<file path="config.mk">
export PLATFORM = ihp-sg13g2
export DESIGN_NAME = machine_timer
export DESIGN_NICKNAME = d
export VERILOG_FILES = /design/src/rtl/timer_defs.sv /design/src/rtl/timer_prescaler.sv /design/src/rtl/machine_timer.sv
export SDC_FILE = /design/constraint.sdc
export NUM_CORES = 1
export LEC_CHECK = 0
export BUFFER_PORTS_ARGS = -buffer_cell sg13g2_buf_2
export CAP_MARGIN = 10
export CORE_ASPECT_RATIO = 0.9
export CORE_MARGIN = 20
export CORE_UTILIZATION = 30
export CTS_CLUSTER_SIZE = 4
export DETAILED_ROUTE_END_ITERATION = 16
export PLACE_DENSITY = 0.49
export RECOVER_POWER = 50
export SLEW_MARGIN = 10
export SYNTH_ARGS = -nofsm -noshare
export SYNTH_HDL_FRONTEND = slang
export SYNTH_SLANG_ARGS = --single-unit
</file>
<file path="constraint.sdc">
create_clock -name clk -period 4.6 [get_ports clk]
set_input_delay 0.69 -clock clk [delete_from_list [all_inputs] [get_ports clk]]
set_output_delay 0.69 -clock clk [all_outputs]
set_load 0.02 [all_outputs]
</file>
<file path="src/rtl/timer_defs.sv">
// Shared definitions for the machine timer: register offsets,
// CTRL bit positions and the mip bit the timer interrupt drives.
package timer_defs;

    localparam logic [4:0] MTIME_LO      = 5'h00;
    localparam logic [4:0] MTIME_HI      = 5'h04;
    localparam logic [4:0] MTIMECMP_LO   = 5'h08;
    localparam logic [4:0] MTIMECMP_HI   = 5'h0C;
    localparam logic [4:0] CTRL          = 5'h10;
    localparam logic [4:0] MTIME_HI_SNAP = 5'h14;

    localparam int unsigned CTRL_COUNT_EN = 0;
    localparam int unsigned CTRL_EN_IRQ   = 1;

    localparam int unsigned MIP_MTIP = 7;

    localparam logic [1:0] CTRL_RESET = 2'b11;

endpackage

</file>
<file path="src/rtl/timer_prescaler.sv">
// Divides clk by PRESCALE while enabled; tick is high in the
// cycle the counter wraps. Disabling clears the count.
module timer_prescaler #(
    parameter int unsigned PRESCALE = 1
) (
    input  logic clk,
    input  logic reset,
    input  logic en,
    output logic tick
);

    localparam int unsigned CW = (PRESCALE > 1) ? $clog2(PRESCALE) : 1;
    localparam logic [CW-1:0] LAST = CW'(PRESCALE - 1);

    logic [CW-1:0] cnt_q;
    logic [CW-1:0] cnt_d;

    // Count 0..PRESCALE-1 while enabled, restart from 0 when disabled
    always_comb begin
        tick  = en & (cnt_q == LAST);
        cnt_d = cnt_q;
        if (!en) begin
            cnt_d = '0;
        end else if (tick) begin
            cnt_d = '0;
        end else begin
            cnt_d = cnt_q + 1'b1;
        end
    end

    // Counter register
    always_ff @(posedge clk or posedge reset) begin
        if (reset) begin
            cnt_q <= '0;
        end else begin
            cnt_q <= cnt_d;
        end
    end

endmodule

</file>
<file path="src/rtl/machine_timer.sv">
// Memory-mapped mtime/mtimecmp timer with a one-cycle req/ack bus
// and a registered level interrupt feeding mip.MTIP.
module machine_timer
    import timer_defs::*;
#(
    parameter int unsigned PRESCALE  = 1,
    parameter logic [63:0] CMP_RESET = 64'hFFFF_FFFF_FFFF_FFFF
) (
    input  logic        clk,
    input  logic        reset,
    input  logic        req,
    input  logic        we,
    input  logic [4:0]  addr,
    input  logic [31:0] wdata,
    output logic        ack,
    output logic [31:0] rdata,
    output logic        timer_irq
);

    logic [63:0] mtime_q, mtime_d;
    logic [63:0] mtimecmp_q, mtimecmp_d;
    logic [1:0]  ctrl_q, ctrl_d;
    logic [31:0] snap_q, snap_d;
    logic        ack_q, ack_d;
    logic [31:0] rdata_q, rdata_d;
    logic        irq_q, irq_d;

    logic        tick;
    logic        wr;
    logic        rd;
    logic [4:0]  off;
    logic        unused_addr;

    assign unused_addr = ^addr[1:0];

    timer_prescaler #(
        .PRESCALE(PRESCALE)
    ) u_prescaler (
        .clk  (clk),
        .reset(reset),
        .en   (ctrl_q[CTRL_COUNT_EN]),
        .tick (tick)
    );

    // Bus decode, counter advance and compare; a write to mtime
    // overrides the tick so the written value is exact
    always_comb begin
        off        = {addr[4:2], 2'b00};
        wr         = req & we;
        rd         = req & ~we;
        mtime_d    = tick ? mtime_q + 64'd1 : mtime_q;
        mtimecmp_d = mtimecmp_q;
        ctrl_d     = ctrl_q;
        snap_d     = snap_q;
        ack_d      = req;
        rdata_d    = '0;
        irq_d      = (mtime_q >= mtimecmp_q) & ctrl_q[CTRL_EN_IRQ];

        if (wr) begin
            case (off)
                MTIME_LO:    mtime_d = {mtime_q[63:32], wdata};
                MTIME_HI:    mtime_d = {wdata, mtime_q[31:0]};
                MTIMECMP_LO: mtimecmp_d = {mtimecmp_q[63:32], wdata};
                MTIMECMP_HI: mtimecmp_d = {wdata, mtimecmp_q[31:0]};
                CTRL:        ctrl_d = wdata[1:0];
                default:     ;
            endcase
        end

        if (rd) begin
            case (off)
                MTIME_LO: begin
                    rdata_d = mtime_q[31:0];
                    snap_d  = mtime_q[63:32];
                end
                MTIME_HI:      rdata_d = mtime_q[63:32];
                MTIMECMP_LO:   rdata_d = mtimecmp_q[31:0];
                MTIMECMP_HI:   rdata_d = mtimecmp_q[63:32];
                CTRL:          rdata_d = {30'd0, ctrl_q};
                MTIME_HI_SNAP: rdata_d = snap_q;
                default:       rdata_d = '0;
            endcase
        end
    end

    // Timer state, bus response and interrupt registers
    always_ff @(posedge clk or posedge reset) begin
        if (reset) begin
            mtime_q    <= '0;
            mtimecmp_q <= CMP_RESET;
            ctrl_q     <= CTRL_RESET;
            snap_q     <= '0;
            ack_q      <= 1'b0;
            rdata_q    <= '0;
            irq_q      <= 1'b0;
        end else begin
            mtime_q    <= mtime_d;
            mtimecmp_q <= mtimecmp_d;
            ctrl_q     <= ctrl_d;
            snap_q     <= snap_d;
            ack_q      <= ack_d;
            rdata_q    <= rdata_d;
            irq_q      <= irq_d;
        end
    end

    assign ack       = ack_q;
    assign rdata     = rdata_q;
    assign timer_irq = irq_q;

endmodule
</file>
Word-level counts from Yosys, hierarchy flattened. Index checks and enable logic that the tools add are counted.

Word-level logic and storage cells: 41. Bits of input ports: 41. Register bits: 197.

Reductions and logical operators: 5. Add/sub/neg operators: 2. Order comparisons: 1. Muxes and demuxes: 8. Bitwise gates (word level): 8. Eq/ne operators: 7.

Operators with widths (count): $pmux W64 S2 (2); $pmux W32 S6 (1); $mux W64 (2); $add A64 B1 Y64 const B (1); $ge A64 B64 Y1 (1); $mux W32 (1); $eq A3 B2 Y1 const B (2); $eq A3 B3 Y1 const B (2); $reduce_and A3 Y1 (2); $and A1 B1 Y1 (4); $ne A2 B2 Y1 const B (2); $not A1 Y1 (4); $reduce_and A2 Y1 (2); $eq A3 B1 Y1 const B (1); $logic_not A3 Y1 (1); $mux W1 (2); $add A1 B1 Y1 const B (1).

Depth between registers and ports, before layout. Gate-level depths: netlist of the first run.

Depth after elaboration: 5. Depth in mapped cells: 13. Mapped depth without buffers: 8.

Modules after synthesis. A second synthesis of the first run with hierarchy kept.

Cell total of the unflattened synthesis: 1430. Area total of the unflattened synthesis: 21289.1 um^2.

Modules (own cells, without submodules): machine_timer (cells each 1429, instances 1, sequential area each 9601.8 um^2, area an instance 21281.8 um^2); timer_prescaler (cells each 1, instances 1, sequential area each 0.0 um^2, area an instance 7.3 um^2).

Least setup slack after synthesis of the first run. Ideal clock, no wire load.

Kind: input port to flip-flop. Start point: in addr[4]. End point: reg mtime_q[58]. Data arrival time: 1.816 ns. Stages on the path: 9. Buffers on the path: 5. Slack: 2.646 ns. Cells stage by stage: buf_1 nor3_1 nor2b_1 buf_2 nor2_1 buf_2 buf_2 buf_2 a221oi_1.

Longest elaborated chain between the ends: 3. Elaborated cells on any way between the ends: 5. Classes of those cells: eq/ne (2); mux (2); reduce/logical (1).

RTL lines: from (decl) (RTL line machine_timer.sv:13) `input logic [4:0] addr,`; $eq A3 B1 Y1 / $logic_not A3 Y1 (equally long branches) (RTL line machine_timer.sv:60) `case (off)`; $pmux W64 S2 (RTL line machine_timer.sv:60); $mux W64 (RTL line machine_timer.sv:59) `if (wr) begin`; to (signal assigned) (RTL line machine_timer.sv:97) `mtime_q <= mtime_d;`; to (decl) (RTL line machine_timer.sv:20) `logic [63:0] mtime_q, mtime_d;`.

Parallel ways exist; a longest one is shown, timed or not. A chain may end at the register's enable or synchronous reset.

Worst setup path after layout of the first run.
Start point: in addr[3]. End point: reg snap_q[14].

Longest elaborated chain between the ends: 2.

RTL lines: $logic_not A3 Y1 (RTL line machine_timer.sv:71) `case (off)`; $reduce_and A2 Y1 (no line); to (signal assigned) (RTL line machine_timer.sv:100) `snap_q <= snap_d;`; to (decl) (RTL line machine_timer.sv:23) `logic [31:0] snap_q, snap_d;`.

Every way passes these cells.

==> impl_metrics.env, run 1 <==
export IMPL_start_util=0.307
export IMPL_tns_ns=0
export IMPL_antenna_found_initial=0
export IMPL_maxCapViolations=0
export IMPL_min_to="snap_q[23]"
export IMPL_p_switching_mw=1.38
export IMPL_ant_nets=0
export IMPL_drv_fanout=1
export IMPL_clk_pin_slew_worst_paths_ns=0.02
export IMPL_synth_top_area_cell="dfrbpq_1"
export IMPL_critPathTopFamily="buffers and inverters"
export IMPL_synth_compound_area_frac=0.169
export IMPL_critical_path_cell_chain="buf_1 > buf_1 > nor3_1 > nand3b_1 > buf_1 > buf_1 > buf_1 > mux2_1"
export IMPL_grt_max_degree=17
export IMPL_p_int_mw=4.69
export IMPL_cts_buffers=49
export IMPL_cp_arrival_ns=2.82
export IMPL_status="finished with violations"
export IMPL_wl_metal4_mm=1.29
export IMPL_cts_tree="built"
export IMPL_timing_hold_violations_final=0
export IMPL_p_leak_nw=2930
export IMPL_synth_comb_area_leader="simple AND/OR/NAND/NOR gates"
export IMPL_rrSetupSlack_ns=2.08
export IMPL_seq_area_sq_um=9600
export IMPL_place_congestion=0.483
export IMPL_avgSynthCellArea_sq_um=15.4
export IMPL_synthFlopType="dfrbpq_1"
export IMPL_synth_nets=1402
export IMPL_holdWs_ns=0.284
export IMPL_fin_crit_sh=0.575
export IMPL_ys_top_cells_by_area="dfrbpq_1 46%, o21ai_1 6.0%, nor2_1 5.6%"
export IMPL_chipHeight_um=291
export IMPL_dr_pass1_iters=5
export IMPL_cts_setup_buffers=0
export IMPL_start_kind="primary input"
export IMPL_grt_first_pass_wirelength_mm=78.3
export IMPL_root_buffer="buf_16"
export IMPL_required_ns=4.78
export IMPL_drc=0
export IMPL_dieArea_sq_um=92500
export IMPL_finClkSkew_ns=0.0126
export IMPL_viasPerCell=6.84
export IMPL_end_kind="flop"
export IMPL_grt_pass1_vias=10300
export IMPL_yosys_area_share_simple=0.202
export IMPL_cp_slowest_cell="nand3b_1"
export IMPL_crit_top_cell="buf_1"
export IMPL_wl_metal3_mm=26.3
export IMPL_synth_common_cells="196 x dfrbpq_1, 162 x nor2_1, 138 x o21ai_1"
export IMPL_final_nets=1510
export IMPL_ir_worst_vdd_mv=4.84
export IMPL_syn_inst=1361
export IMPL_path_buf_inv=5
export IMPL_maxSlewViolCount=0
export IMPL_dp_hpwl_mm=40.2
export IMPL_violations="fanout limit"
export IMPL_synth_seq_cells=196
export IMPL_die_x_um=318
export IMPL_totalWireLength_mm=52.4
export IMPL_ctsHoldBuffers=0
export IMPL_wire_per_inst_um=35.6
export IMPL_pwr_share_comb=0.133
export IMPL_slew_headroom=0.729
export IMPL_multi_input_area_sq_um=9440
export IMPL_fin_crit_ns=2.64
export IMPL_r2r_start="mtime_q[0]"
export IMPL_htree_levels=5
export IMPL_worstSetupPathType="primary input to flop"
export IMPL_power_density_nw_per_um2=260
export IMPL_cpPeakStageDelay_ns=0.62
export IMPL_vias=10100
export IMPL_pwr_share_seq=0.506
export IMPL_clock_sinks=196
export IMPL_synth_mux_area_fraction=0.0559
export IMPL_synth_distinct_cells=36
export IMPL_hold_depth=2
export IMPL_setup_viol=0
export IMPL_diodes=0
export IMPL_cp_max_fo=8
export IMPL_min_path_type="flop to flop"
export IMPL_clk_latency_ns=0.30
export IMPL_cts_resized=0
export IMPL_fillers=4472
export IMPL_synth_most_common_cell="dfrbpq_1"
export IMPL_core_area_sq_um=68300
export IMPL_metal2_length_mm=24.8
export IMPL_synthesis_area_sq_um=20900
export IMPL_synth_xor_area_frac=0.0243
export IMPL_rows=65
export IMPL_clk_path_buf_depth=3
export IMPL_n_tap_cell=0
export IMPL_port_buffers=72
export IMPL_yosys_warnings=1
export IMPL_sw_frac_of_total=0.228
export IMPL_r2r_end="mtime_q[52]"
export IMPL_io_pins=75
export IMPL_worstMarginPinSlew_ns=0.678
export IMPL_overflow=0
export IMPL_ys_seq_area_frac=0.459
export IMPL_rsz0062_at_grt="no"
export IMPL_pwr_share_clk=0.361
export IMPL_syn2layout_area_growth_pct=11.4
export IMPL_grt_usage=0.0738
export IMPL_drive_gt1_frac=0.0625
export IMPL_synth_top_area_frac=0.459
export IMPL_r2r_cells=8
export IMPL_fmax_mhz=378
export IMPL_min_delay_start="snap_q[23]"
export IMPL_drt_iter0_drc=524
## layout make-up
cell class                      count  area share
Sequential cell                   196       0.412
Clock buffer                       49      0.0953
Inverter                           83      0.0194
Timing Repair Buffer              208      0.0675
Clock inverter                      4    0.000934
Multi-Input combinational cell    931       0.405
## per-layer routing
metal | track usage | part of all wire
Metal2 | 0.163 | 0.47
Metal4 | 0.000137 | 0.025
Metal5 | 0 | 0.00076
Metal3 | 0.134 | 0.50
## worst reg2reg max path, stage delays in order (launching register included)
cell	delay [ns]
dfrbpq_1	0.24
nand3b_1	0.35
nor4_2	0.50
nand4_1	0.47
or4_1	0.39
nor2_2	0.19
nand3b_1	0.12
o21ai_1	0.06
a21o_1	0.09
## state kept, by name (all words and copies together), names as in the netlist
| name | cells |
|---|---|
| mtime_q | 64 |
| mtimecmp_q | 64 |
| rdata | 32 |
| snap_q | 32 |
| ctrl_q | 2 |
| ack | 1 |
| timer_irq | 1 |
## per-stage QoR
| stage | std cells | util | cell area [sq um] | power, mW | setup WS (ns) |
|---|---|---|---|---|---|
| global route | 1471 | 0.341 | 23300 | 6.31 | 1.80 |
| detailed placement | 1418 | 0.310 | 21100 | 3.89 | 1.74 |
| floorplan | 1361 | - | 20900 | 3.70 | 0.378 |
| finish | 1471 | 0.341 | 23300 | 6.07 | 1.96 |
| CTS | 1471 | 0.342 | 23400 | 6.09 | 2.07 |
| global placement | 1418 | 0.310 | 21100 | 3.88 | 1.75 |
## cells in the final DEF, fill, tap and decap left out, drive strengths merged
cell,n
buf,257
dfrbpq,196
nor2,163
o21ai,138
nand2,119
a21oi,104
inv,87
a22oi,67
nor3,41
mux2,33
nand3,31
and2,30
a221oi,29
xor2,21
or2,21
nor4,19
nand4,17
a21o,15
mux4,15
xnor2,14
nand2b,12
nor2b,11
and4,9
nand3b,8
or3,6
and3,5
or4,3
## kinds of logic (layout without fill, tap and decap cells)
kind of cell              count (synthesis)  count (layout)
xor gates and xnor gates                 35              35
and+or+nand+nor                         495             495
muxes                                    48              48
buffers and inverters                   234             344
DFF                                     196             196
AOI/OAI and AO/OA                       353             353
## how the worst max path moves through the flow
stage,startpoint,end,slack (ns),cells past startpoint
after CTS,mtime_q[0],mtime_q[52],2.07,8
after global placement,addr[3],snap_q[14],1.75,8
after detailed placement,addr[3],snap_q[14],1.74,8
final,addr[3],snap_q[14],1.96,8
after global routing,mtime_q[0],mtime_q[52],1.80,8
after floorplan,reset,ack,0.38,1
## power by group through the flow
stage / Combinational (mW) / Sequential (mW) / Clock, mW
6_report: 0.807 / 3.07 / 2.19
5_1_grt: 0.904 / 3.11 / 2.29
4_1_cts: 0.809 / 3.07 / 2.21
3_5_place_dp: 0.803 / 3.08 / 0
3_3_place_gp: 0.794 / 3.08 / 0
2_1_floorplan: 0.761 / 2.93 / 0
No activity file was read; power rests on OpenSTA's default activity.
==> inputs of run 2 (changes only) <==
==> constraint.sdc (replaced) <==
create_clock -name clk -period 2.5 [get_ports clk]
set_input_delay 0.375 -clock clk [delete_from_list [all_inputs] [get_ports clk]]
set_output_delay 0.375 -clock clk [all_outputs]
set_load 0.02 [all_outputs]
==> impl_metrics.env, run 2 (same netlist as run 1, synthesis figures left out) <==
export IMPL_syn2layout_area_growth_pct=12.4
export IMPL_final_common_cell="dfrbpq_1"
export IMPL_ctsHoldBuffers=0
export IMPL_required_ns=2.66
export IMPL_dp_cells=1446
export IMPL_fin_crit_sh=0.944
export IMPL_r2r_cells=9
export IMPL_clk_latency_ns=0.30
export IMPL_start_util=0.307
export IMPL_maxCapViolations=0
export IMPL_clk_path_buf_depth=3
export IMPL_slew_headroom=0.849
export IMPL_holdWs_ns=0.206
export IMPL_clock_sinks=196
export IMPL_start_kind="flop"
export IMPL_n_tap_cell=0
export IMPL_wire_per_inst_um=35.3
export IMPL_htree_levels=5
export IMPL_vias=10100
export IMPL_cts_setup_buffers=0
export IMPL_cts_buffers=49
export IMPL_cts_tree="built"
export IMPL_overflow=0
export IMPL_crit_top_cell="nand3_1"
export IMPL_violations="fanout limit"
export IMPL_io_pins=75
export IMPL_cp_max_fo=8
export IMPL_cp_arrival_ns=2.52
export IMPL_die_x_um=318
export IMPL_place_congestion=0.485
export IMPL_critPathTopFamily="simple AND/OR/NAND/NOR gates"
export IMPL_viasPerCell=6.74
export IMPL_worstSetupPathType="flop to flop"
export IMPL_report_power_total_mw=11.2
export IMPL_min_to="ack"
export IMPL_dieArea_sq_um=92500
export IMPL_fmax_mhz=424
export IMPL_status="finished with violations"
export IMPL_chipHeight_um=291
export IMPL_root_buffer="buf_16"
export IMPL_final_cells=1499
export IMPL_path_buf_inv=1
export IMPL_fin_crit_ns=2.36
export IMPL_finClkSkew_ns=0.0132
export IMPL_power_density_nw_per_um2=474
export IMPL_p_leak_nw=2930
export IMPL_drt_iter0_drc=418
export IMPL_rows=65
export IMPL_port_buffers=72
export IMPL_core_area_sq_um=68300
export IMPL_grt_pass1_vias=10500
export IMPL_min_delay_start="req"
export IMPL_grt_usage=0.0750
export IMPL_dr_pass1_iters=5
export IMPL_final_nets=1538
export IMPL_drive_gt1_frac=0.0674
export IMPL_grt_max_degree=17
export IMPL_grt_first_pass_wirelength_mm=79.3
export IMPL_r2r_end="mtime_q[43]"
export IMPL_end_kind="flop"
export IMPL_fillers=4415
export IMPL_totalWireLength_mm=53.0
export IMPL_setup_viol=0
export IMPL_worstMarginPinSlew_ns=0.380
export IMPL_tns_ns=0
export IMPL_critical_path_cell_chain="nand3_1 > nor4_1 > and4_1 > nand2_1 > buf_1 > nor3_2 > nand3_1 > nor2b_1 > o21ai_1"
export IMPL_layout_common_cells="196 x dfrbpq_1, 192 x buf_1, 162 x nor2_1, 138 x o21ai_1, 118 x nand2_1"
export IMPL_ir_worst_vdd_mv=7.19
export IMPL_cts_resized=0
export IMPL_diodes=0
export IMPL_cpPeakStageDelay_ns=0.35
export IMPL_dp_hpwl_mm=40.9
export IMPL_clk_pin_slew_worst_paths_ns=0.02
export IMPL_drv_fanout=1
export IMPL_r2r_start="mtime_q[3]"
export IMPL_cp_slowest_cell="and4_1"
export IMPL_drc=0
export IMPL_rsz0062_at_grt="no"
export IMPL_rrSetupSlack_ns=0.14
export IMPL_maxSlewViolCount=0
export IMPL_hold_depth=1
export IMPL_min_path_type="primary input to flop"
export IMPL_top_regs="mtime_q: 64 flops, mtimecmp_q: 64 flops"
export IMPL_antenna_found_initial=0
export IMPL_ant_nets=0
export IMPL_timing_hold_violations_final=0
run 2: changes by cell type in the layout (fill, tap and decap cells not counted), sizes merged:
cell / before / now
buf: 257 / 285
run 2: how the worst max path moves through the flow:
| stage | start | end | slack, ns | cells past startpoint |
|---|---|---|---|---|
| 6_report | mtime_q[3] | mtime_q[43] | 0.14 | 9 |
| 5_1_grt | mtime_q[3] | mtime_q[43] | 0.01 | 9 |
| 4_1_cts | mtime_q[3] | mtime_q[43] | 0.23 | 9 |
| 3_5_place_dp | mtime_q[3] | mtime_q[43] | 0.29 | 9 |
| 3_3_place_gp | mtime_q[3] | mtime_q[43] | 0.31 | 9 |
| 2_1_floorplan | reset | ack | 0.23 | 1 |
run 2: final cells by class:
class                   instances  area [sq um]  share of cell area
clock inverters                 4          21.8            0.000925
flip-flops and latches        196          9600               0.408
repair buffers                236          1790              0.0762
multi-input cells             931          9440               0.401
inverters                      83           452              0.0192
clock buffers                  49          2220              0.0944
run 2: worst register-to-register path, stage delays in order (launching register included):
cell      delay, ns
dfrbpq_1       0.25
nand3_1        0.30
nor4_1         0.34
and4_1         0.35
nand2_1        0.17
buf_1          0.23
nor3_2         0.24
nand3_1        0.15
nor2b_1        0.10
o21ai_1        0.09
run 2: layer usage:
metal | routed length [um] | part of all wire | global-route usage | up-vias
Metal5 | 0 | 0 | 0 | -
Metal1 | - | - | - | 5134
Metal4 | 1210 | 0.023 | 0.00165 | 0
Metal2 | 25100 | 0.47 | 0.164 | 4779
Metal3 | 26600 | 0.50 | 0.137 | 191
run 2: through the flow:
stage                util  setup WS (ns)  cell area [sq um]
floorplan               -          0.229              20900
global placement    0.313          0.306              21400
detailed placement  0.313          0.286              21400
CTS                 0.346          0.229              23600
global route        0.345         0.0104              23500
finish              0.345          0.140              23500
run 2: power by group:
part / total (mW) / switching, mW / internal, mW
sequential: 5.64 / 0.522 / 5.12
clock: 4.02 / 1.18 / 2.84
combinational: 1.50 / 0.830 / 0.672
==> inputs of run 3 (changes only) <==
--- a/config.mk
+++ b/config.mk
@@ -12,7 +12,7 @@
 export CORE_UTILIZATION = 30
 export CTS_CLUSTER_SIZE = 4
 export DETAILED_ROUTE_END_ITERATION = 16
-export PLACE_DENSITY = 0.49
+export PLACE_DENSITY = 0.44
 export RECOVER_POWER = 50
 export SLEW_MARGIN = 10
 export SYNTH_ARGS = -nofsm -noshare
==> impl_metrics.env, run 3 (same netlist as run 1, synthesis figures left out) <==
export IMPL_diodes=0
export IMPL_antenna_found_initial=0
export IMPL_dpl_instance_area_sq_um=21400
export IMPL_worstMarginPinSlew_ns=0.452
export IMPL_cts_buffers=49
export IMPL_grt_first_pass_wirelength_mm=81.9
export IMPL_setup_viol=0
export IMPL_maxCapViolations=0
export IMPL_wl_metal4_um=680
export IMPL_top_regs="mtime_q: 64 flops, mtimecmp_q: 64 flops"
export IMPL_htree_levels=5
export IMPL_ant_nets=0
export IMPL_chipHeight_um=291
export IMPL_min_path_type="primary input to flop"
export IMPL_drv_fanout=1
export IMPL_place_congestion=0.478
export IMPL_die_x_um=318
export IMPL_wire_per_inst_um=36.6
export IMPL_required_ns=2.66
export IMPL_final_cells=1505
export IMPL_fin_crit_sh=0.868
export IMPL_fin_ws_ns=0.331
export IMPL_clk_path_buf_depth=3
export IMPL_worstSetupPathType="flop to flop"
export IMPL_dp_hpwl_mm=42.6
export IMPL_final_nets=1544
export IMPL_metal2_length_mm=26.2
export IMPL_cts_setup_buffers=0
export IMPL_post_place_ws_ns=0.342
export IMPL_worstSetupStartpoint="mtime_q[3]"
export IMPL_n_tap_cell=0
export IMPL_violations="fanout limit"
export IMPL_syn2layout_area_growth_pct=12.7
export IMPL_cts_tree="built"
export IMPL_grt_usage=0.0780
export IMPL_pwr_share_clk=0.360
export IMPL_timing_hold_violations_final=0
export IMPL_tns_ns=0
export IMPL_clock_sinks=196
export IMPL_crit_end="mtime_q[40]"
export IMPL_fillers=4472
export IMPL_slew_headroom=0.820
export IMPL_wl_metal3_mm=28.3
export IMPL_start_kind="flop"
export IMPL_status="finished with violations"
export IMPL_drc=0
export IMPL_p_leak_nw=2910
export IMPL_core_area_sq_um=68300
export IMPL_end_kind="flop"
export IMPL_ctsHoldBuffers=0
export IMPL_pwr_share_comb=0.137
export IMPL_cp_max_fo=8
export IMPL_fmax_mhz=461
export IMPL_finalInstanceArea_sq_um=23600
export IMPL_overflow=0
export IMPL_cts_resized=0
export IMPL_finClkSkew_ns=0.00413
export IMPL_grt_max_degree=17
export IMPL_p_int_mw=8.64
export IMPL_vias=10100
export IMPL_dr_pass1_iters=4
export IMPL_seq_area_sq_um=9600
export IMPL_root_buffer="buf_16"
export IMPL_rsz0062_at_grt="no"
export IMPL_viasPerCell=6.70
export IMPL_multi_input_area_sq_um=9440
export IMPL_sw_frac_of_total=0.229
export IMPL_layout_common_cells="196 x dfrbpq_1, 196 x buf_1, 162 x nor2_1, 138 x o21ai_1, 118 x nand2_1"
export IMPL_power_density_nw_per_um2=475
export IMPL_r2r_start="mtime_q[3]"
export IMPL_p_switching_mw=2.57
export IMPL_fin_crit_ns=2.17
export IMPL_grt_pass1_vias=10600
export IMPL_maxSlewViolCount=0
export IMPL_pwr_share_seq=0.503
export IMPL_cp_arrival_ns=2.33
export IMPL_dieArea_sq_um=92500
export IMPL_rrSetupSlack_ns=0.33
export IMPL_io_pins=75
export IMPL_totalWireLength_mm=55.2
export IMPL_start_util=0.307
export IMPL_rows=65
export IMPL_r2r_cells=10
export IMPL_drt_iter0_drc=470
export IMPL_port_buffers=72
export IMPL_r2r_end="mtime_q[40]"
export IMPL_dp_cells=1452
export IMPL_clk_pin_slew_worst_paths_ns=0.02
export IMPL_clk_latency_ns=0.30
export IMPL_drive_gt1_frac=0.0684
export IMPL_ir_worst_vdd_mv=9.08
export IMPL_hold_depth=1
[run 3: changes by cell type in the layout (fill, tap and decap cells not counted)]
cell,change
buf_1,+4
buf_2,-1
buf_4,+3
[run 3: layout make-up]
type                       count  share of cell area
sequential                   196               0.407
multi-input combinational    931               0.400
clock buffer                  49              0.0942
timing repair buffer         242              0.0787
inverter                      83              0.0191
clock inverter                 4            0.000923
[run 3: layer usage]
| metal | global-route usage | part of all wire |
|---|---|---|
| Metal2 | 0.170 | 0.47 |
| Metal3 | 0.144 | 0.51 |
| Metal4 | 0.000275 | 0.012 |
| Metal5 | 0 | 0.00058 |
[run 3: power by group through the flow]
stage	logic, mW	registers [mW]	clock network (mW)
after global routing	1.72	5.72	4.20
after global placement	1.52	5.66	0
after detailed placement	1.53	5.67	0
after CTS	1.54	5.64	4.06
final	1.54	5.64	4.04
after floorplan	1.40	5.37	0
[run 3: worst max-delay path, stage by stage, from the launching register on]
cell      delay, ns
dfrbpq_1       0.24
nand3_1        0.22
nor4_1         0.34
and4_1         0.37
nand2_1        0.12
buf_1          0.14
buf_1          0.18
nor2_1         0.13
nand2_1        0.09
xor2_1         0.12
o21ai_1        0.09
[run 3: how the worst min path moves through the flow]
stage / start / end / slack, ns
floorplan: snap_q[1] / snap_q[1] / 0.26
global placement: snap_q[11] / snap_q[11] / 0.28
detailed placement: snap_q[11] / snap_q[11] / 0.28
CTS: req / ack / 0.15
global route: req / ack / 0.17
finish: req / ack / 0.21
[run 3: stage by stage]
step	util	power, mW	hold slack [ns]
2_1_floorplan	-	6.77	0.263
3_3_place_gp	0.314	7.19	0.275
3_5_place_dp	0.314	7.20	0.279
4_1_cts	0.347	11.2	0.148
5_1_grt	0.346	11.6	0.170
6_report	0.346	11.2	0.209
